Note: the PDK is modified. The flow below ran on IHP SG13G2 with a modified .lib file, in which the cells' delays, pin capacitances and power were randomly rescaled. The results are therefore not those of the original IHP SG13G2. The other PDK files (.lef, .gds, wire RC) are unchanged.

<file path="config.mk">
export PLATFORM = ihp-sg13g2
export DESIGN_NAME = proc_param
export DESIGN_NICKNAME = d
export VERILOG_FILES = /design/src/rtl/proc_pkg.sv /design/src/rtl/proc_alu.sv /design/src/rtl/proc_param.sv
export SDC_FILE = /design/constraint.sdc
export NUM_CORES = 1
export LEC_CHECK = 0
export BUFFER_PORTS_ARGS = -buffer_cell sg13g2_buf_4
export CORE_UTILIZATION = 40
export DETAILED_ROUTE_END_ITERATION = 12
export LIB_FILES = /design/modified/sg13g2_stdcell_typ_1p20V_25C.lib
export PLACE_DENSITY = 0.68
export SLEW_MARGIN = 20
export SYNTH_ARGS = -nofsm -noshare
export SYNTH_HDL_FRONTEND = slang
export SYNTH_SLANG_ARGS = --single-unit
</file>
<file path="constraint.sdc">
create_clock -name Clock -period 4.3 [get_ports Clock]
set_input_delay 1.29 -clock Clock [delete_from_list [all_inputs] [get_ports Clock]]
set_output_delay 1.29 -clock Clock [all_outputs]
set_load 0.03 [all_outputs]
</file>
<file path="src/rtl/proc_pkg.sv">
// Shared definitions for the parametrised bus processor: opcodes, step codes,
// ALU operation select and a constant-evaluable clog2.
package proc_pkg;

   localparam logic [3:0] OP_MV   = 4'd0;
   localparam logic [3:0] OP_MVI  = 4'd1;
   localparam logic [3:0] OP_ADD  = 4'd2;
   localparam logic [3:0] OP_SUB  = 4'd3;
   localparam logic [3:0] OP_AND  = 4'd4;
   localparam logic [3:0] OP_OR   = 4'd5;
   localparam logic [3:0] OP_XOR  = 4'd6;
   localparam logic [3:0] OP_SLT  = 4'd7;
   localparam logic [3:0] OP_SLL  = 4'd8;
   localparam logic [3:0] OP_SRL  = 4'd9;
   localparam logic [3:0] OP_MVNZ = 4'd10;
   localparam logic [3:0] OP_MVC  = 4'd11;

   typedef logic [1:0] step_t;
   localparam step_t T0 = 2'd0;
   localparam step_t T1 = 2'd1;
   localparam step_t T2 = 2'd2;
   localparam step_t T3 = 2'd3;

   typedef enum logic [2:0] {
      ALU_ADD, ALU_SUB, ALU_AND, ALU_OR, ALU_XOR, ALU_SLT, ALU_SLL, ALU_SRL
   } alu_op_t;

   function automatic int clog2(input int value);
      int bits;
      bits = 0;
      while ((1 << bits) < value) bits++;
      return bits;
   endfunction

   function automatic logic is_alu_op(input logic [3:0] op);
      return (op >= OP_ADD) && (op <= OP_SRL);
   endfunction

   function automatic alu_op_t alu_sel(input logic [3:0] op);
      alu_op_t sel;
      case (op)
         OP_SUB:  sel = ALU_SUB;
         OP_AND:  sel = ALU_AND;
         OP_OR:   sel = ALU_OR;
         OP_XOR:  sel = ALU_XOR;
         OP_SLT:  sel = ALU_SLT;
         OP_SLL:  sel = ALU_SLL;
         OP_SRL:  sel = ALU_SRL;
         default: sel = ALU_ADD;
      endcase
      return sel;
   endfunction

endpackage

</file>
<file path="src/rtl/proc_alu.sv">
// Combinational ALU for proc_param. With PROC_FLAGS_EN defined it also
// reports carry/borrow and signed overflow for add and sub.
module proc_alu
   import proc_pkg::*;
#(
   parameter int WIDTH = 16
) (
   input  logic [WIDTH-1:0] a,
   input  logic [WIDTH-1:0] b,
   input  alu_op_t          op,
   output logic [WIDTH-1:0] result,
   output logic             zero
`ifdef PROC_FLAGS_EN
   ,
   output logic             carry,
   output logic             overflow
`endif
);

   localparam int SHW = clog2(WIDTH);

   logic [WIDTH-1:0] sum;
   logic [WIDTH-1:0] diff;
   logic [SHW-1:0]   shamt;

   assign shamt = b[SHW-1:0];

`ifdef PROC_FLAGS_EN
   logic sum_carry;
   logic diff_borrow;

   assign {sum_carry, sum}    = {1'b0, a} + {1'b0, b};
   assign {diff_borrow, diff} = {1'b0, a} - {1'b0, b};

   // Sub reports borrow rather than carry, so 0 - 1 sets the flag.
   always_comb begin
      carry    = 1'b0;
      overflow = 1'b0;
      case (op)
         ALU_ADD: begin
            carry    = sum_carry;
            overflow = (a[WIDTH-1] == b[WIDTH-1]) && (sum[WIDTH-1] != a[WIDTH-1]);
         end
         ALU_SUB: begin
            carry    = diff_borrow;
            overflow = (a[WIDTH-1] != b[WIDTH-1]) && (diff[WIDTH-1] != a[WIDTH-1]);
         end
         default: ;
      endcase
   end
`else
   assign sum  = a + b;
   assign diff = a - b;
`endif

   always_comb begin
      result = '0;
      case (op)
         ALU_ADD: result = sum;
         ALU_SUB: result = diff;
         ALU_AND: result = a & b;
         ALU_OR:  result = a | b;
         ALU_XOR: result = a ^ b;
         ALU_SLT: result = {{(WIDTH-1){1'b0}}, ($signed(a) < $signed(b))};
         ALU_SLL: result = a << shamt;
         ALU_SRL: result = a >> shamt;
         default: result = '0;
      endcase
   end

   assign zero = (result == '0);

endmodule

</file>
<file path="src/rtl/proc_param.sv">
// Parametrised multi-cycle bus processor with Run/Done handshake.
// Optional PROC_FLAGS_EN adds the Flags port {N,Z,C,V} and the mvc opcode.
module proc_param
   import proc_pkg::*;
#(
   parameter int WIDTH = 16,
   parameter int NREGS = 8
) (
   input  logic             Clock,
   input  logic             Resetn,
   input  logic             Run,
   input  logic [WIDTH-1:0] DIN,
   output logic             Done,
`ifdef PROC_FLAGS_EN
   output logic [3:0]       Flags,
`endif
   output logic [WIDTH-1:0] BusWires
);

   localparam int RB = clog2(NREGS);

   logic [WIDTH-1:0] regs [NREGS];
   logic [WIDTH-1:0] a_reg;
   logic [WIDTH-1:0] g_reg;
   logic [3:0]       ir_op;
   logic [RB-1:0]    ir_rx;
   logic [RB-1:0]    ir_ry;
   step_t            step;
   logic             z_flag;
   logic             rx_we;
   alu_op_t          alu_op;
   logic [WIDTH-1:0] alu_result;
   logic             alu_zero;

`ifdef PROC_FLAGS_EN
   logic n_flag;
   logic c_flag;
   logic v_flag;
   logic alu_carry;
   logic alu_overflow;
`endif

   assign alu_op = alu_sel(ir_op);

   proc_alu #(.WIDTH(WIDTH)) u_alu (
      .a        (a_reg),
      .b        (BusWires),
      .op       (alu_op),
      .result   (alu_result),
`ifdef PROC_FLAGS_EN
      .carry    (alu_carry),
      .overflow (alu_overflow),
`endif
      .zero     (alu_zero)
   );

   // One bus source per step; every register write takes its data from the bus.
   always_comb begin
      BusWires = '0;
      Done     = 1'b0;
      rx_we    = 1'b0;
      case (step)
         T1: begin
            Done = !is_alu_op(ir_op);
            if (ir_op == OP_MV) begin
               BusWires = regs[ir_ry];
               rx_we    = 1'b1;
            end else if (ir_op == OP_MVI) begin
               BusWires = DIN;
               rx_we    = 1'b1;
            end else if (ir_op == OP_MVNZ) begin
               BusWires = regs[ir_ry];
               rx_we    = !z_flag;
`ifdef PROC_FLAGS_EN
            end else if (ir_op == OP_MVC) begin
               BusWires = regs[ir_ry];
               rx_we    = c_flag;
`endif
            end else if (is_alu_op(ir_op)) begin
               BusWires = regs[ir_rx];
            end
         end
         T2: BusWires = regs[ir_ry];
         T3: begin
            BusWires = g_reg;
            Done     = 1'b1;
            rx_we    = 1'b1;
         end
         default: ;
      endcase
   end

   always_ff @(posedge Clock or negedge Resetn) begin
      if (!Resetn) begin
         step   <= T0;
         ir_op  <= '0;
         ir_rx  <= '0;
         ir_ry  <= '0;
         a_reg  <= '0;
         g_reg  <= '0;
         z_flag <= 1'b1;
      end else begin
         case (step)
            T0: begin
               if (Run) begin
                  ir_op <= DIN[WIDTH-1 -: 4];
                  ir_rx <= DIN[WIDTH-5 -: RB];
                  ir_ry <= DIN[WIDTH-5-RB -: RB];
                  step  <= T1;
               end
            end
            T1: begin
               if (is_alu_op(ir_op)) begin
                  a_reg <= BusWires;
                  step  <= T2;
               end else begin
                  step <= T0;
               end
            end
            T2: begin
               g_reg  <= alu_result;
               z_flag <= alu_zero;
               step   <= T3;
            end
            default: step <= T0;
         endcase
      end
   end

   always_ff @(posedge Clock or negedge Resetn) begin
      if (!Resetn) begin
         for (int i = 0; i < NREGS; i++) regs[i] <= '0;
      end else if (rx_we) begin
         regs[ir_rx] <= BusWires;
      end
   end

`ifdef PROC_FLAGS_EN
   always_ff @(posedge Clock or negedge Resetn) begin
      if (!Resetn) begin
         n_flag <= 1'b0;
         c_flag <= 1'b0;
         v_flag <= 1'b0;
      end else if (step == T2) begin
         n_flag <= alu_result[WIDTH-1];
         c_flag <= alu_carry;
         v_flag <= alu_overflow;
      end
   end

   assign Flags = {n_flag, z_flag, c_flag, v_flag};
`endif

endmodule

</file>
<file path="ihp-sg13g2_excerpts/config.mk">
# Excerpt of ihp-sg13g2/config.mk
# The design's config.mk overrides what is set with ?=.
export DONT_USE_CELLS += \
sg13g2_lgcp_1 \
sg13g2_sighold \
sg13g2_slgcp_1 \
sg13g2_dfrbp_2
export MIN_ROUTING_LAYER    ?= Metal2
export MAX_ROUTING_LAYER    ?= Metal5
</file>
<file path="ihp-sg13g2_excerpts/tech.lef">
# Excerpt of ihp-sg13g2/lef/sg13g2_tech.lef
LAYER Metal1
  TYPE ROUTING ;
  DIRECTION HORIZONTAL ;
  PITCH 0.42 ;
  WIDTH 0.16 ;
END Metal1
LAYER Metal2
  TYPE ROUTING ;
  DIRECTION VERTICAL ;
  PITCH 0.48 ;
  WIDTH 0.20 ;
END Metal2
LAYER Metal3
  TYPE ROUTING ;
  DIRECTION HORIZONTAL ;
  PITCH 0.42 ;
  WIDTH 0.20 ;
END Metal3
LAYER Metal4
  TYPE ROUTING ;
  DIRECTION VERTICAL ;
  PITCH 0.48 ;
  WIDTH 0.20 ;
END Metal4
LAYER Metal5
  TYPE ROUTING ;
  DIRECTION HORIZONTAL ;
  PITCH 0.42 ;
  WIDTH 0.20 ;
END Metal5
# Excerpt of ihp-sg13g2/lef/sg13g2_stdcell.lef
SITE CoreSite
  CLASS CORE ;
  SIZE 0.48 BY 3.78 ;
END CoreSite
</file>
<file path="ihp-sg13g2_excerpts/setRC.tcl">
# Excerpt of ihp-sg13g2/setRC.tcl
# Resistance in kohm and capacitance in pF, per um of wire. Final timing uses extracted values instead.
set_layer_rc -layer Metal2 -resistance 2.53519E-03 -capacitance 1.69121E-04
set_layer_rc -layer Metal3 -resistance 1.54329E-03 -capacitance 1.82832E-04
set_layer_rc -layer Metal4 -resistance 6.31424E-04 -capacitance 1.66454E-04
set_layer_rc -layer Metal5 -resistance 6.84051E-04 -capacitance 8.57431E-05
set_wire_rc -signal -resistance 2.07259E-03 -capacitance 1.73072E-04
set_wire_rc -clock -resistance 2.48603E-03 -capacitance 1.44812E-04
</file>
<file path="ihp-sg13g2_excerpts/modified/cells.lib">
/* modified .lib (not the original values) */
/* Excerpt of the modified library that the flow read. It holds, for a selection of cell families,
   the type with the most total area after synthesis (run 1). It also covers part of the worst setup
   path after synthesis (run 1). Some of that path's arcs have their delay table, with only the
   index points near the path's slews and loads. Further tables are examples, with their first few
   index points only. Everything else is left out. */
/* /design/modified/sg13g2_stdcell_typ_1p20V_25C.lib (modified) */
library (sg13g2_stdcell_typ_1p20V_25C) {
  delay_model : table_lookup;
  capacitive_load_unit (1,pf);
  leakage_power_unit : "1pW";
  time_unit : "1ns";
  voltage_unit : "1V";
  nom_voltage : 1.2;
  power_lut_template (POWER_7x7ds1) {
    variable_1 : input_transition_time;
    variable_2 : total_output_net_capacitance;
  }
  lu_table_template (TIMING_DELAY_7x7ds1) {
    variable_1 : input_net_transition;
    variable_2 : total_output_net_capacitance;
  }
  power_lut_template (passive_POWER_7x1ds1) {
    variable_1 : input_transition_time;
  }
  cell (sg13g2_a21oi_1) {
    area : 9.072;
    cell_leakage_power : 182.018;
    pin (Y) {
      direction : "output";
      function : "!((A1*A2)+B1)";
      max_capacitance : 0.3;
      timing () {
        related_pin : "A2";
        timing_sense : negative_unate;
        timing_type : combinational;
        cell_fall (TIMING_DELAY_7x7ds1) {
          index_1 ("0.0186, 0.0966");
          index_2 ("0.001, 0.0234");
          values ( \
            "0.079582, 0.251602", \
            "0.131996, 0.319561" \
          );
        }
      }
    }
    pin (A1) {
      direction : "input";
      capacitance : 0.00259197;
      rise_capacitance : 0.00256789;
      fall_capacitance : 0.00261605;
    }
    pin (A2) {
      direction : "input";
      capacitance : 0.00262256;
      rise_capacitance : 0.00266241;
      fall_capacitance : 0.00258272;
    }
    pin (B1) {
      direction : "input";
      capacitance : 0.00247533;
      rise_capacitance : 0.00253597;
      fall_capacitance : 0.0024147;
    }
  }
  cell (sg13g2_and2_1) {
    area : 9.072;
    cell_leakage_power : 231.185;
    pin (X) {
      direction : "output";
      function : "(A*B)";
      max_capacitance : 0.3;
    }
    pin (A) {
      direction : "input";
      capacitance : 0.00292394;
      rise_capacitance : 0.00292603;
      fall_capacitance : 0.00292185;
    }
    pin (B) {
      direction : "input";
      capacitance : 0.00291654;
      rise_capacitance : 0.00297792;
      fall_capacitance : 0.00285515;
    }
  }
  cell (sg13g2_and4_1) {
    area : 14.5152;
    pin (X) {
      direction : "output";
      function : "(A*B*C*D)";
      max_capacitance : 0.3;
      timing () {
        related_pin : "B";
        timing_sense : positive_unate;
        timing_type : combinational;
        cell_fall (TIMING_DELAY_7x7ds1) {
          index_1 ("0.0186, 0.0966");
          index_2 ("0.001, 0.0234, 0.039");
          values ( \
            "0.0662659, 0.121636, 0.155189", \
            "0.10227, 0.15862, 0.192358" \
          );
        }
      }
    }
    pin (A) {
      direction : "input";
      capacitance : 0.00272524;
      rise_capacitance : 0.00270986;
      fall_capacitance : 0.00274061;
    }
    pin (B) {
      direction : "input";
      capacitance : 0.00287016;
      rise_capacitance : 0.0029098;
      fall_capacitance : 0.00283051;
    }
    pin (C) {
      direction : "input";
      capacitance : 0.00286487;
      rise_capacitance : 0.00291522;
      fall_capacitance : 0.00281452;
    }
    pin (D) {
      direction : "input";
      capacitance : 0.00287402;
      rise_capacitance : 0.00293523;
      fall_capacitance : 0.00281281;
    }
  }
  cell (sg13g2_buf_1) {
    area : 7.2576;
    cell_leakage_power : 183.126;
    pin (X) {
      direction : "output";
      function : "A";
      max_capacitance : 0.3;
      timing () {
        related_pin : "A";
        timing_sense : positive_unate;
        timing_type : combinational;
        cell_fall (TIMING_DELAY_7x7ds1) {
          index_1 ("0.0186, 0.0966, 0.174, 0.3294");
          index_2 ("0.001, 0.0234, 0.039");
          values ( \
            "0.0658729, 0.134864, 0.178468", \
            "0.106852, 0.17767, 0.221356", \
            "0.131776, 0.20433, 0.248152", \
            "0.165906, 0.243236, 0.28694" \
          );
        }
      }
    }
    pin (A) {
      direction : "input";
      capacitance : 0.00172018;
      rise_capacitance : 0.00174247;
      fall_capacitance : 0.00169788;
    }
  }
  cell (sg13g2_dfrbpq_1) {
    area : 48.9888;
    cell_leakage_power : 862.772;
    pin (Q) {
      direction : "output";
      function : "IQ";
      max_capacitance : 0.3;
      timing () {
        related_pin : "CLK";
        timing_sense : non_unate;
        timing_type : rising_edge;
        cell_rise (TIMING_DELAY_7x7ds1) {
          index_1 ("0.0186, 0.0966, 0.174");
          index_2 ("0.001, 0.0234, 0.039");
          values ( \
            "0.196953, 0.279161, 0.333739", \
            "0.244293, 0.327225, 0.381949", \
            "0.276636, 0.359415, 0.414125" \
          );
        }
      }
    }
    pin (CLK) {
      direction : "input";
      capacitance : 0.00265889;
      rise_capacitance : 0.00285058;
      fall_capacitance : 0.00243526;
      internal_power () {
        rise_power (passive_POWER_7x1ds1) {
          index_1 ("0.0186, 0.0966, 0.174");
          values ( \
            "0.0115991, 0.0111935, 0.0112212" \
          );
        }
      }
    }
    pin (D) {
      direction : "input";
      capacitance : 0.00136284;
      rise_capacitance : 0.00135315;
      fall_capacitance : 0.00137253;
    }
    pin (RESET_B) {
      direction : "input";
      capacitance : 0.00488319;
      rise_capacitance : 0.00489273;
      fall_capacitance : 0.00487524;
    }
    ff (IQ,IQN) {
      clear : "RESET_B'";
      clocked_on : "CLK";
      next_state : "D";
    }
  }
  cell (sg13g2_inv_1) {
    area : 5.4432;
    cell_leakage_power : 102.065;
    pin (Y) {
      direction : "output";
      function : "!(A)";
      max_capacitance : 0.3;
      timing () {
        related_pin : "A";
        timing_sense : negative_unate;
        timing_type : combinational;
        cell_fall (TIMING_DELAY_7x7ds1) {
          index_1 ("0.0186, 0.0966");
          index_2 ("0.001, 0.0234");
          values ( \
            "0.0226675, 0.0822489", \
            "0.04524, 0.134349" \
          );
        }
      }
    }
    pin (A) {
      direction : "input";
      capacitance : 0.00223661;
      rise_capacitance : 0.00227698;
      fall_capacitance : 0.00219625;
    }
  }
  cell (sg13g2_mux2_1) {
    area : 18.144;
    cell_leakage_power : 571.506;
    pin (X) {
      direction : "output";
      function : "(!S*A0)+(S*A1)";
      max_capacitance : 0.3;
      timing () {
        related_pin : "A0";
        timing_sense : positive_unate;
        timing_type : combinational;
        cell_rise (TIMING_DELAY_7x7ds1) {
          index_1 ("0.0186, 0.0966");
          index_2 ("0.001, 0.0234");
          values ( \
            "0.0894269, 0.169364", \
            "0.129626, 0.209939" \
          );
        }
      }
      internal_power () {
        related_pin : "S";
        rise_power (POWER_7x7ds1) {
          index_1 ("0.0186, 0.0966, 0.174");
          index_2 ("0.001, 0.0234, 0.039");
          values ( \
            "0.0084414, 0.00879535, 0.00882093", \
            "0.00835645, 0.00869246, 0.00874677", \
            "0.00832743, 0.0085976, 0.00865489" \
          );
        }
      }
    }
    pin (A0) {
      direction : "input";
      capacitance : 0.00219663;
      rise_capacitance : 0.00223018;
      fall_capacitance : 0.00216308;
    }
    pin (A1) {
      direction : "input";
      capacitance : 0.00227884;
      rise_capacitance : 0.00231225;
      fall_capacitance : 0.00224543;
    }
    pin (S) {
      direction : "input";
      capacitance : 0.00398974;
      rise_capacitance : 0.00402631;
      fall_capacitance : 0.00395318;
    }
  }
  cell (sg13g2_nand2_1) {
    area : 7.2576;
    cell_leakage_power : 204.739;
    pin (Y) {
      direction : "output";
      function : "!(A*B)";
      max_capacitance : 0.3;
    }
    pin (A) {
      direction : "input";
      capacitance : 0.00245304;
      rise_capacitance : 0.00248849;
      fall_capacitance : 0.00241759;
    }
    pin (B) {
      direction : "input";
      capacitance : 0.0025314;
      rise_capacitance : 0.00263163;
      fall_capacitance : 0.00243117;
    }
  }
  cell (sg13g2_nand4_1) {
    area : 10.8864;
    pin (Y) {
      direction : "output";
      function : "!(A*B*C*D)";
      max_capacitance : 0.3;
      timing () {
        related_pin : "D";
        timing_sense : negative_unate;
        timing_type : combinational;
        cell_fall (TIMING_DELAY_7x7ds1) {
          index_1 ("0.0186, 0.0966, 0.174");
          index_2 ("0.001, 0.0234");
          values ( \
            "0.0912519, 0.286979", \
            "0.119673, 0.318984", \
            "0.13915, 0.34478" \
          );
        }
      }
    }
    pin (A) {
      direction : "input";
      capacitance : 0.00244038;
      rise_capacitance : 0.0024671;
      fall_capacitance : 0.00241364;
    }
    pin (B) {
      direction : "input";
      capacitance : 0.00255879;
      rise_capacitance : 0.00264093;
      fall_capacitance : 0.00247664;
    }
    pin (C) {
      direction : "input";
      capacitance : 0.00257471;
      rise_capacitance : 0.00266766;
      fall_capacitance : 0.00248176;
    }
    pin (D) {
      direction : "input";
      capacitance : 0.00254944;
      rise_capacitance : 0.00265308;
      fall_capacitance : 0.00244581;
    }
  }
  cell (sg13g2_nor2_1) {
    area : 7.2576;
    cell_leakage_power : 140.97;
    pin (Y) {
      direction : "output";
      function : "!(A+B)";
      max_capacitance : 0.3;
    }
    pin (A) {
      direction : "input";
      capacitance : 0.0022501;
      rise_capacitance : 0.00222901;
      fall_capacitance : 0.00227119;
    }
    pin (B) {
      direction : "input";
      capacitance : 0.0021601;
      rise_capacitance : 0.00221465;
      fall_capacitance : 0.00210555;
    }
  }
  cell (sg13g2_nor4_2) {
    area : 21.7728;
    pin (Y) {
      direction : "output";
      function : "!(A+B+C+D)";
      max_capacitance : 0.6;
      timing () {
        related_pin : "B";
        timing_sense : negative_unate;
        timing_type : combinational;
        cell_rise (TIMING_DELAY_7x7ds1) {
          index_1 ("0.0186, 0.0966, 0.174, 0.3294");
          index_2 ("0.001, 0.0468");
          values ( \
            "0.165987, 0.594686", \
            "0.205564, 0.636336", \
            "0.231323, 0.669462", \
            "0.266815, 0.732275" \
          );
        }
      }
    }
    pin (A) {
      direction : "input";
      capacitance : 0.00426157;
      rise_capacitance : 0.00421234;
      fall_capacitance : 0.0043108;
    }
    pin (B) {
      direction : "input";
      capacitance : 0.0042307;
      rise_capacitance : 0.00421786;
      fall_capacitance : 0.00424353;
    }
    pin (C) {
      direction : "input";
      capacitance : 0.00419732;
      rise_capacitance : 0.00421811;
      fall_capacitance : 0.00417654;
    }
    pin (D) {
      direction : "input";
      capacitance : 0.00409514;
      rise_capacitance : 0.00423182;
      fall_capacitance : 0.00395845;
    }
  }
  cell (sg13g2_o21ai_1) {
    area : 9.072;
    cell_leakage_power : 220.354;
    pin (Y) {
      direction : "output";
      function : "!((A1+A2)*B1)";
      max_capacitance : 0.3;
      timing () {
        related_pin : "A1";
        timing_sense : negative_unate;
        timing_type : combinational;
        cell_rise (TIMING_DELAY_7x7ds1) {
          index_1 ("0.0186, 0.0966, 0.174");
          index_2 ("0.001, 0.0234");
          values ( \
            "0.0675099, 0.225863", \
            "0.0963018, 0.258592", \
            "0.115023, 0.286603" \
          );
        }
      }
      internal_power () {
        related_pin : "B1";
        rise_power (POWER_7x7ds1) {
          index_1 ("0.0186, 0.0966, 0.174");
          index_2 ("0.001, 0.0234");
          values ( \
            "0.00139817, 0.00182217", \
            "0.00127155, 0.00162731", \
            "0.00139397, 0.00150788" \
          );
        }
      }
    }
    pin (A1) {
      direction : "input";
      capacitance : 0.00296696;
      rise_capacitance : 0.00304848;
      fall_capacitance : 0.00288545;
    }
    pin (A2) {
      direction : "input";
      capacitance : 0.00293973;
      rise_capacitance : 0.00310424;
      fall_capacitance : 0.00277522;
    }
    pin (B1) {
      direction : "input";
      capacitance : 0.00282447;
      rise_capacitance : 0.00290367;
      fall_capacitance : 0.00274528;
    }
  }
  cell (sg13g2_or2_1) {
    area : 9.072;
    cell_leakage_power : 266.556;
    pin (X) {
      direction : "output";
      function : "(A+B)";
      max_capacitance : 0.3;
    }
    pin (A) {
      direction : "input";
      capacitance : 0.00185156;
      rise_capacitance : 0.00184448;
      fall_capacitance : 0.00185864;
    }
    pin (B) {
      direction : "input";
      capacitance : 0.00172284;
      rise_capacitance : 0.00176172;
      fall_capacitance : 0.00168395;
    }
  }
  cell (sg13g2_or4_1) {
    area : 14.5152;
    pin (X) {
      direction : "output";
      function : "(A+B+C+D)";
      max_capacitance : 0.3;
      timing () {
        related_pin : "C";
        timing_sense : positive_unate;
        timing_type : combinational;
        cell_rise (TIMING_DELAY_7x7ds1) {
          index_1 ("0.0186, 0.0966");
          index_2 ("0.001, 0.0234");
          values ( \
            "0.0701667, 0.144576", \
            "0.114074, 0.189254" \
          );
        }
      }
    }
    pin (A) {
      direction : "input";
      capacitance : 0.00194089;
      rise_capacitance : 0.00195076;
      fall_capacitance : 0.00193101;
    }
    pin (B) {
      direction : "input";
      capacitance : 0.00187286;
      rise_capacitance : 0.00189919;
      fall_capacitance : 0.00184654;
    }
    pin (C) {
      direction : "input";
      capacitance : 0.00184829;
      rise_capacitance : 0.00188653;
      fall_capacitance : 0.00181007;
    }
    pin (D) {
      direction : "input";
      capacitance : 0.00178672;
      rise_capacitance : 0.00186493;
      fall_capacitance : 0.00170851;
    }
  }
  cell (sg13g2_xnor2_1) {
    area : 14.5152;
    cell_leakage_power : 496.656;
    pin (Y) {
      direction : "output";
      function : "!(A^B)";
      max_capacitance : 0.3;
      timing () {
        related_pin : "A";
        timing_sense : non_unate;
        timing_type : combinational;
        cell_rise (TIMING_DELAY_7x7ds1) {
          index_1 ("0.0186, 0.0966");
          index_2 ("0.001, 0.0234");
          values ( \
            "0.069627, 0.238611", \
            "0.10488, 0.279786" \
          );
        }
      }
    }
    pin (A) {
      direction : "input";
      capacitance : 0.00432878;
      rise_capacitance : 0.00435433;
      fall_capacitance : 0.00430322;
    }
    pin (B) {
      direction : "input";
      capacitance : 0.003918;
      rise_capacitance : 0.0039344;
      fall_capacitance : 0.0039016;
    }
  }
}
</file>
The following results are with the modified .lib, not the original.
After elaboration in Yosys (flattened, before gate mapping)
Index checks and enable logic that the tools add are counted. Widths: inputs -> output; s select.

Register bits after elaboration: 173. Bits in latches: 0. Memory bits (writable): 0. Memory bits (read-only): 0. Input bits: 19. Logic and storage cells: 84. Memories: 0.

$add $sub $neg: 2. Multipliers: 0. Divide/modulo/power cells: 0. Magnitude comparators: 6. Eq/ne operators: 20. Shifts and indexed selects: 2. Muxes and demuxes: 24. Bitwise operators: 5. Reductions and logical operators: 10.

Operator list (number): $mux 16 (9); $bwmux 128 (1); $pmux 16 s8 (1); $bmux 16 s3 (2); $demux 16 s3 (1); $pmux 16 s3 (1); $pmux 3 s7 (1); $add 16x16->16 (1); $and 16x16->16 (1); $eq 4x3->1 const B (4); $logic_not 16->1 (1); $lt 16x16->1 (1); $or 16x16->16 (1); $shl 16x4->16 (1); $shr 16x4->16 (1); $sub 16x16->16 (1); $xor 16x16->16 (1); $eq 3x3->1 const B (4); $eq 4x4->1 const B (3); $ge 4x4->1 const B (2); $not 3->4 (2); $eq 3x2->1 const B (2); $pmux 2 s3 (1); $eq 2x2->1 const B (2); 17 further kinds (24).

Longest topological paths before layout
Gate-level depths: netlist (run 1).

Depth after elaboration: 12. Gate-level depth with buffers: 25. Depth with buffers taken out: 17.

By module
Synthesis (run 1) repeated with hierarchy kept, for this count alone.

Cells, all modules: 1593. Area, all modules: 24795.4 µm².

Modules (own cells, without submodules): proc_param (times used 1, cells each 902, area an instance 17473.3 µm²); proc_alu (times used 1, cells each 691, area an instance 7322.1 µm²).

Least setup slack after synthesis (run 1)
Ideal clock, no wire load.

Path kind: input port to flip-flop. From: input port DIN[0]. To: register z_flag. Library setup time: 0.191 ns. Arrival: 4.192 ns. Required time: 4.109 ns. Setup slack: -0.083 ns. Cell stages on the path: 21. Buffers on the path: 5. Cells stage by stage: inv_1 or4_1 buf_1 a21oi_1 a221oi_1 buf_1 and4_1 nor4_2 nor3_2 o21ai_1 a21o_1 buf_1 a21oi_1 or3_1 buf_1 a22oi_1 buf_2 or4_1 nand4_1 nor4_2 a22oi_1.

Longest elaborated chain between the ends: 6.

RTL lines: start: declaration (line proc_param.sv:12) `input logic [WIDTH-1:0] DIN,`; $mux 16 (*) (line proc_param.sv:68) `end else if (ir_op == OP_MVI) begin`; $mux 16 (*) (line proc_param.sv:65) `if (ir_op == OP_MV) begin`; $pmux 16 s3 (*) (line proc_param.sv:62) `case (step)`; $sub 16x16->16 (tied with other cells) (line proc_alu.sv:53) `assign diff = a - b;`; $pmux 16 s8 (*) (line proc_alu.sv:58) `case (op)`; $logic_not 16->1 (*) (line proc_alu.sv:71) `assign zero = (result == '0);`; end signal: assignment (line proc_param.sv:122) `z_flag <= alu_zero;`; end: declaration (line proc_param.sv:29) `logic z_flag;`.

Mark *: on every way between the ends. The rest lies on a longest branch, timed or not. A chain may end at the register's enable or synchronous reset.

Worst setup path in the final report (run 1)
From: input port DIN[1]. To: register z_flag.

The elaborated chain is that of the path after synthesis.

Use of the excerpt's cells after synthesis (run 1)
Cells by type: dfrbpq_1 (number 173, area 8475.1 µm²); mux2_1 (number 115, area 2086.6 µm²); o21ai_1 (number 172, area 1560.4 µm²); nand2_1 (number 175, area 1270.1 µm²); a21oi_1 (number 132, area 1197.5 µm²); nor2_1 (number 145, area 1052.4 µm²); buf_1 (number 140, area 1016.1 µm²); and2_1 (number 38, area 344.7 µm²); xnor2_1 (number 20, area 290.3 µm²); inv_1 (number 53, area 288.5 µm²); nand4_1 (number 15, area 163.3 µm²); or2_1 (number 12, area 108.9 µm²); and4_1 (number 5, area 72.6 µm²); or4_1 (number 5, area 72.6 µm²); nor4_2 (number 2, area 43.5 µm²); other types (23) (number 368, area 5838.8 µm²); total (number 1570, area 23881.2 µm²).

Slew, load and delay along the worst setup path after synthesis (run 1)
Ideal clock, no wire load.

Path kind: input port to flip-flop. Arrival at the input port: 1.2900 ns.

Arc by arc: inv_1 (timing arc A to Y, edges rise to fall, slew at the input 0.0000 ns, output load 0.0019 pF, arc delay 0.0195 ns); or4_1 (timing arc A to X, edges fall to fall, slew at the input 0.0109 ns, output load 0.0017 pF, arc delay 0.2070 ns); buf_1 (timing arc A to X, edges fall to fall, slew at the input 0.0422 ns, output load 0.0080 pF, arc delay 0.1000 ns); a21oi_1 (timing arc A2 to Y, edges fall to rise, slew at the input 0.0443 ns, output load 0.0025 pF, arc delay 0.1334 ns); a221oi_1 (timing arc C1 to Y, edges rise to fall, slew at the input 0.1060 ns, output load 0.0017 pF, arc delay 0.0987 ns); buf_1 (timing arc A to X, edges fall to fall, slew at the input 0.1288 ns, output load 0.0138 pF, arc delay 0.1582 ns); and4_1 (timing arc B to X, edges fall to fall, slew at the input 0.0678 ns, output load 0.0042 pF, arc delay 0.0971 ns); nor4_2 (timing arc B to Y, edges fall to rise, slew at the input 0.0273 ns, output load 0.0095 pF, arc delay 0.2501 ns); nor3_2 (timing arc C to Y, edges rise to fall, slew at the input 0.2263 ns, output load 0.0052 pF, arc delay 0.1081 ns); o21ai_1 (timing arc A1 to Y, edges fall to rise, slew at the input 0.0798 ns, output load 0.0076 pF, arc delay 0.1374 ns); a21o_1 (timing arc A2 to X, edges rise to rise, slew at the input 0.1169 ns, output load 0.0017 pF, arc delay 0.2305 ns); buf_1 (timing arc A to X, edges rise to rise, slew at the input 0.0575 ns, output load 0.0097 pF, arc delay 0.1149 ns); a21oi_1 (timing arc A2 to Y, edges rise to fall, slew at the input 0.0631 ns, output load 0.0019 pF, arc delay 0.1165 ns); or3_1 (timing arc B to X, edges fall to fall, slew at the input 0.0746 ns, output load 0.0017 pF, arc delay 0.1672 ns); buf_1 (timing arc A to X, edges fall to fall, slew at the input 0.0343 ns, output load 0.0074 pF, arc delay 0.0940 ns); a22oi_1 (timing arc B2 to Y, edges fall to rise, slew at the input 0.0419 ns, output load 0.0020 pF, arc delay 0.1153 ns); buf_2 (timing arc A to X, edges rise to rise, slew at the input 0.1173 ns, output load 0.0121 pF, arc delay 0.1466 ns); or4_1 (timing arc C to X, edges rise to rise, slew at the input 0.0503 ns, output load 0.0026 pF, arc delay 0.0935 ns); nand4_1 (timing arc D to Y, edges rise to fall, slew at the input 0.0362 ns, output load 0.0065 pF, arc delay 0.1458 ns); nor4_2 (timing arc B to Y, edges fall to rise, slew at the input 0.1405 ns, output load 0.0026 pF, arc delay 0.2358 ns); a22oi_1 (timing arc B2 to Y, edges rise to fall, slew at the input 0.1528 ns, output load 0.0014 pF, arc delay 0.1317 ns).

Arrival: 4.1915 ns. Required time: 4.1089 ns. Setup slack: -0.0826 ns.

The following results are with the modified .lib, not the original.
==> results.toml, run 1 <==
[floorplan]
taps = 0
fp.dieW_um = 279
core_um2 = 59000
start_util_pct = 40.5
num_rows = 64
die-area_um2 = 78000
die_height_um = 279
io-pin-count = 36

[clock_tree]
hold_buffers = 0
cts_root_buf = "buf_8"
cts_tree = "built"
cts-buffers-inserted = 49
cts_htree_levels = 5
clk_pin_slew_worst_paths_ps = 30
clk_latency_ps = 440
cts_buffer_depth = 3
numClockSinks = 173

[final_layout]
drive_gt1_share_pct = 10.2
area_growth_pct = 18.0
largest_register_ffs = 128
finish.instance_area_um2 = 28200
antenna_cells = 0
final_cell_mix = "buf_1, nand2_1, o21ai_1, dfrbpq_1, nor2_1"
final_common_cell = "buf_1"
nNetsFinal = 1973

[sta]
hold_ws_ps = 357
drv_slew = 0
fin_worst_skew_ps = 11.1
timing.fmax_ghz = 0.225
timing.final.crit_share_pct = 103
setup_viol = 2
rsz0062_at_grt = "yes"
period_needed_ps = 4450
setup_slack_ps = -146
relSlewSlack_pct = 62.4
drv_fanout = 1
worst_slew_pin_slew_ps = 943
fin_setup_tns_ps = -257
hold_violations = 0

[synthesis]
yosysUniqueCellTypes = 38
ys_ff_latch = 173
yosysSeqAreaShare_pct = 35.5
yosysTopAreaCellShare_pct = 35.5
synth_top_cell_by_area = "dfrbpq_1"
synth_fp_nets = 1589
ys_top_cells_by_area = "dfrbpq_1, mux2_1, mux4_1"
synth_area_um2 = 23900
synth-warning-count = 1
ys.flop_type = "dfrbpq_1"
syn_area_per_cell_um2 = 15.2
netlist_instances = 1570

[worst_hold_path]
worstHoldPathCells = 2
min_path_type = "reg -> reg"
hp-start = "regs[64]"
holdPathEnd = "regs[64]"

[routing]
dr.first_iter.drc_count = 848
wl_per_cell_um = 31.2
drt-pass1-iter-count = 5
wirelength_um = 61400
drc = 0
vias = 13700
ant_nets = 0
viasPerCell = 6.97

[placed_design]
placedInstanceArea_um2 = 25600
pre_cts_slack_ps = -598
gp_congestion = 0.549
port_buffers = 35
dp_hpwl_um = 47700

[setup_path]
required_ps = 4550
r2r_slack_ps = -130
worst_setup_path_start_kind = "primary input"
worstSetupPathType = "in -> reg"
r2r_end = "z_flag"
crit_fanout = 3
reg2regPathDepth = 23
cp-end-kind = "flop"
r2r-start = "ir_rx[2]"
cp.arrival_ps = 4700

[grt]
grt_pass1_vias = 12900
grt_overflow_total = 0
grtUsageTotal_pct = 10.1
grt_pass1_wl_um = 91600
grt_start_max_net_pins = 17
antenna_found_initial = 0

[run_status]
failed_checks = "max-fanout violations, negative setup slack"
status = "complete, but fails checks"

[flow_run]
cap_viol_max_count = 0
==> stage by stage <==
| stage | cells | utilization [%] |
|---|---|---|
| global placement | 1826 | 43.4 |
| global route | 1965 | 47.8 |
| detailed placement | 1826 | 43.4 |
| finish | 1965 | 47.8 |
| CTS | 1908 | 46.6 |
| floorplan | 1570 | - |
==> worst max path at each step <==
stage | start | endpoint
after floorplan | DIN[0] | z_flag
after global placement | DIN[0] | z_flag
after detailed placement | DIN[0] | z_flag
after CTS | ir_rx[0] | z_flag
after global routing | ir_rx[2] | a_reg[9]
final | DIN[1] | z_flag
==> Yosys cell counts, drive strengths merged, types with 10 or more instances <==
cell,number
mux4,54
inv,57
nand2b,17
a21oi,134
nor3,25
xnor2,20
or2,12
xor2,10
nand2,175
dfrbpq,173
nand4,15
o21ai,172
nor2b,13
a221oi,37
nor2,148
and2,39
a21o,20
a22oi,46
and3,16
nor4,13
buf,199
nand3,34
mux2,115
==> worst max-delay path, cell delays in order <==
cell and delay [ps]:
buf_4 70, a22oi_1 200, buf_1 180, buf_2 120, nand3_1 120, a221oi_1 290, nor4_2 180, nor3_2 190
o21ai_1 170, a21o_1 330, buf_1 120, buf_1 90, xnor2_1 120, a221oi_1 320, and3_1 180, nand4_1 220
nor4_2 330, a22oi_1 180
==> area by class of cell <==
cell class	count	area, um^2
fill	3478	30800
multi-input combinational	1141	13300
timing repair buffer	532	4350
sequential	173	8480
inverter	57	328
clock buffer	62	1690
==> timing repair <==
item                       in CTS  in global routing
pin swaps                      24                 43
setup buffers                  20                 61
gates resized for setup        16                 47
setup endpoints to repair       5                 12
==> cells by family (layout without fill, tap and decap cells) <==
family,count (synthesis),after routing,share of synthesized area [%]
mux,169,169,17.4
compound gates,409,409,17.1
simple gates,533,533,18.9
flops,173,173,35.5
buf+inv,256,651,9.34
xor+xnor,30,30,1.82
==> per-layer routing <==
metal   global-route usage, %  wire, um  share of wire, %  up-vias
Metal1                      -         -                 -     6494
Metal2                   24.7     30000                49     6562
Metal3                   16.0     27000                44      635
Metal4                  0.354      4280               7.0        9
Metal5                      0        44             0.072        -
Power of run 1 is left out: the tool's default activity adds up to more than one toggle a clock period on the data nets, which glitch-free logic cannot reach.
==> run 2: changes to the inputs <==
--- a/config.mk
+++ b/config.mk
@@ -9,7 +9,7 @@
 export CORE_UTILIZATION = 40
 export DETAILED_ROUTE_END_ITERATION = 12
 export LIB_FILES = /design/modified/sg13g2_stdcell_typ_1p20V_25C.lib
-export PLACE_DENSITY = 0.68
+export PLACE_DENSITY = 0.66
 export SLEW_MARGIN = 20
 export SYNTH_ARGS = -nofsm -noshare
 export SYNTH_HDL_FRONTEND = slang
==> constraint.sdc (replaced) <==
create_clock -name Clock -period 5.7 [get_ports Clock]
set_input_delay 1.71 -clock Clock [delete_from_list [all_inputs] [get_ports Clock]]
set_output_delay 1.71 -clock Clock [all_outputs]
set_load 0.03 [all_outputs]
The following results are with the modified .lib, not the original.
==> results.toml, run 2 (synthesis results as in run 1) <==
[final_layout]
antenna_cells = 0
area_growth_pct = 7.47
largest_register_ffs = 128
final_cell_mix = "buf_1, nand2_1, dfrbpq_1, o21ai_1, nor2_1"
instances_no_fill = 1672
num-fill-cells = 3577
multi_input_area_um2 = 13200
final_common_cell = "buf_1"
area.sequential_um2 = 8480
finish.instance_area_um2 = 25700
drive_gt1_share_pct = 7.00
nNetsFinal = 1680

[clock_tree]
cts_resized = 0
cts-buffers-inserted = 49
clk_pin_slew_worst_paths_ps = 40
clk_latency_ps = 440
cts_buffer_depth = 3
cts_setup_buffers = 0
numClockSinks = 173
cts_root_buf = "buf_8"
hold_buffers = 0
cts_tree = "built"
cts_htree_levels = 5

[routing]
wl_per_cell_um = 34.6
wirelength_um = 57800
vias = 12400
drt-pass1-iter-count = 5
drc = 0
ant_nets = 0
viasPerCell = 7.44
dr.first_iter.drc_count = 905

[floorplan]
core_um2 = 59000
taps = 0
fp.dieW_um = 279
io-pin-count = 36
die-area_um2 = 78000
start_util_pct = 40.5
num_rows = 64
die_height_um = 279

[sta]
worst_slew_pin_slew_ps = 1020
timing.final.crit_share_pct = 91.1
hold_violations = 0
fin_worst_skew_ps = 7.98
hold_ws_ps = 356
drv_slew = 0
drv_fanout = 1
setup_viol = 0
rsz0062_at_grt = "no"
timing.fmax_ghz = 0.193
fin_setup_tns_ps = 0
relSlewSlack_pct = 59.2
period_needed_ps = 5190

[worst_hold_path]
worstHoldPathCells = 2
min_path_type = "reg -> reg"
holdPathEnd = "g_reg[3]"
hp-start = "g_reg[3]"

[grt]
grt_pass1_wl_um = 87900
grt_overflow_total = 0
grtUsageTotal_pct = 9.70
antenna_found_initial = 0
grt_start_max_net_pins = 17
grt_pass1_vias = 12200

[setup_path]
cp.arrival_ps = 5440
r2r-start = "ir_rx[2]"
r2r_slack_ps = 510
worstSetupPathType = "reg -> reg"
r2r_end = "z_flag"
reg2regPathDepth = 19
cp-end-kind = "flop"
crit_fanout = 8
worst_setup_path_start_kind = "flop"
required_ps = 5950

[placed_design]
placedInstanceArea_um2 = 24000
gp_congestion = 0.534
port_buffers = 35
dp_hpwl_um = 46100
dp.cells = 1610

[run_status]
failed_checks = "max-fanout violations"
status = "complete, but fails checks"

[flow_run]
cap_viol_max_count = 0
==> run 2: cell count changes in the layout (fill, tap and decap cells not counted), moves of 4 or more <==
cell	delta
a21oi_1	+12
a21oi_2	-12
buf_1	-243
buf_2	-38
buf_4	-4
buf_8	-8
inv_1	+4
inv_2	-4
nor3_1	+4
nor3_2	-4
==> run 2: worst max-delay path by stage <==
stage                     slack (ps)      from  depth (start not counted)      to
after CTS                        600    DIN[0]                         17  z_flag
after detailed placement         150    DIN[0]                         17  z_flag
final                            510  ir_rx[2]                         19  z_flag
after global placement           240    DIN[0]                         17  z_flag
after global routing              90  ir_rx[2]                         19  z_flag
after floorplan                  900    DIN[0]                         21  z_flag
==> run 2: final cells by class <==
type                            instances  share of cell area, %
Timing Repair Buffer                  239                   7.79
Clock buffer                           62                   6.60
Multi-Input combinational cell       1141                   51.3
Sequential cell                       173                   33.0
Inverter                               57                   1.25
==> run 2: stage by stage <==
stage | setup slack (ps) | utilization [%]
floorplan | 897 | -
global placement | 241 | 40.6
detailed placement | 149 | 40.6
CTS | 597 | 43.5
global route | 88.1 | 43.5
finish | 506 | 43.5
==> run 2: per-layer routing <==
| layer | up-vias | routed length (um) | global-route usage, % |
|---|---|---|---|
| Metal4 | 16 | 3640 | 0.553 |
| Metal5 | - | 136 | 0 |
| Metal3 | 509 | 25900 | 15.6 |
| Metal2 | 6018 | 28200 | 23.4 |
| Metal1 | 5905 | - | - |
==> run 2: critical path, cell delays in order, from the launching register on <==
cell	delay, ps
dfrbpq_1	370
buf_1	250
buf_2	270
mux4_1	260
nand2_1	90
a21oi_1	300
nor3_2	190
buf_1	210
a21oi_1	180
o21ai_1	140
a22oi_1	320
nor2_2	170
a221oi_1	520
a22oi_1	450
nor2_2	200
xnor2_1	140
a221oi_1	300
nand4_1	230
nor4_2	260
a22oi_1	150
Power of run 2 is left out for the same reason.
==> run 3: changes to the inputs <==
--- a/config.mk
+++ b/config.mk
@@ -10,6 +10,7 @@
 export DETAILED_ROUTE_END_ITERATION = 12
 export LIB_FILES = /design/modified/sg13g2_stdcell_typ_1p20V_25C.lib
 export PLACE_DENSITY = 0.66
+export RECOVER_POWER = 50
 export SLEW_MARGIN = 20
 export SYNTH_ARGS = -nofsm -noshare
 export SYNTH_HDL_FRONTEND = slang
The following results are with the modified .lib, not the original.
==> results.toml, run 3 (synthesis results as in run 1) <==
[setup_path]
reg2regPathDepth = 18
r2r-start = "ir_rx[1]"
r2r_end = "z_flag"
crit_fanout = 8
required_ps = 5950
cp-end-kind = "flop"
worstSetupPathType = "reg -> reg"
worst_setup_path_start_kind = "flop"
cp.arrival_ps = 5450
r2r_slack_ps = 500

[floorplan]
taps = 0
core_um2 = 59000
die_height_um = 279
fp.dieW_um = 279
io-pin-count = 36
num_rows = 64
start_util_pct = 40.5
die-area_um2 = 78000

[sta]
worst_slew_pin_slew_ps = 980
period_needed_ps = 5200
hold_ws_ps = 356
relSlewSlack_pct = 60.9
drv_fanout = 1
hold_violations = 0
fin_worst_skew_ps = 8.46
drv_slew = 0
setup_viol = 0
rsz0062_at_grt = "no"
timing.fmax_ghz = 0.192
timing.final.crit_share_pct = 91.3
fin_setup_tns_ps = 0

[grt]
antenna_found_initial = 0
grt_overflow_total = 0
grtUsageTotal_pct = 9.70
grt_start_max_net_pins = 17
grt_pass1_vias = 12200
grt_pass1_wl_um = 87900

[final_layout]
num-fill-cells = 3580
final_cell_mix = "buf_1, nand2_1, dfrbpq_1, o21ai_1, nor2_1"
drive_gt1_share_pct = 6.76
final_common_cell = "buf_1"
antenna_cells = 0
nNetsFinal = 1680
largest_register_ffs = 128
area_growth_pct = 7.42

[clock_tree]
cts-buffers-inserted = 49
cts_htree_levels = 5
hold_buffers = 0
cts_buffer_depth = 3
clk_latency_ps = 440
clk_pin_slew_worst_paths_ps = 40
cts_setup_buffers = 0
cts_tree = "built"
cts_resized = 0
cts_root_buf = "buf_8"
numClockSinks = 173

[placed_design]
gp_congestion = 0.534
dp_hpwl_um = 46100
port_buffers = 35

[worst_hold_path]
holdPathEnd = "g_reg[3]"
min_path_type = "reg -> reg"
hp-start = "g_reg[3]"
worstHoldPathCells = 2

[routing]
drt-pass1-iter-count = 5
dr.first_iter.drc_count = 936
wirelength_um = 57700
drc = 0
wl_per_cell_um = 34.5
viasPerCell = 7.47
vias = 12500
ant_nets = 0

[flow_run]
cap_viol_max_count = 0

[run_status]
status = "complete, but fails checks"
failed_checks = "max-fanout violations"
run 3: cell count changes in the layout (fill, tap and decap cells not counted), sizes merged:
cell         previous run  this run
buf                   301       300
dlygate4sd2             0         1
run 3: worst max path at each step:
stage             start      to  slack [ps]
6_report       ir_rx[1]  z_flag         500
5_1_grt        ir_rx[2]  z_flag          90
4_1_cts          DIN[0]  z_flag         600
3_5_place_dp     DIN[0]  z_flag         150
3_3_place_gp     DIN[0]  z_flag         240
2_1_floorplan    DIN[0]  z_flag         900
run 3: worst max-delay path: stages, from the launching register on:
cell      delay, ps
dfrbpq_1        380
buf_1           250
buf_1           260
nor2_2          220
a22oi_1         280
a21oi_2         260
a221oi_1        770
and4_1          290
nor4_2          100
nor3_2          170
o21ai_1         170
a21o_1          330
a21oi_1         180
or3_1           160
nand4_1         200
a221oi_1        350
nand4_1         230
nor4_2          260
a22oi_1         150
run 3: per-stage QoR:
stage	area (um^2)	utilization (%)	setup WS [ps]	std cells
floorplan	23900	-	897	1570
global placement	24000	40.6	241	1610
detailed placement	24000	40.6	149	1610
CTS	25700	43.5	597	1672
global route	25700	43.5	88.1	1672
finish	25700	43.5	496	1672
run 3: final cells by class:
cell class	count	area [um^2]	area share [%]
inverters	57	321	1.25
flip-flops and latches	173	8480	33.0
multi-input cells	1141	13200	51.4
repair buffers	239	1990	7.75
clock buffers	62	1690	6.60
run 3: layer usage:
metal,up-vias,routed length [um],GRT usage [%]
Metal1,5905,-,-
Metal2,6048,27900,23.4
Metal3,534,25900,15.6
Metal4,7,3810,0.553
Metal5,-,37,0
Power of run 3 is left out for the same reason.
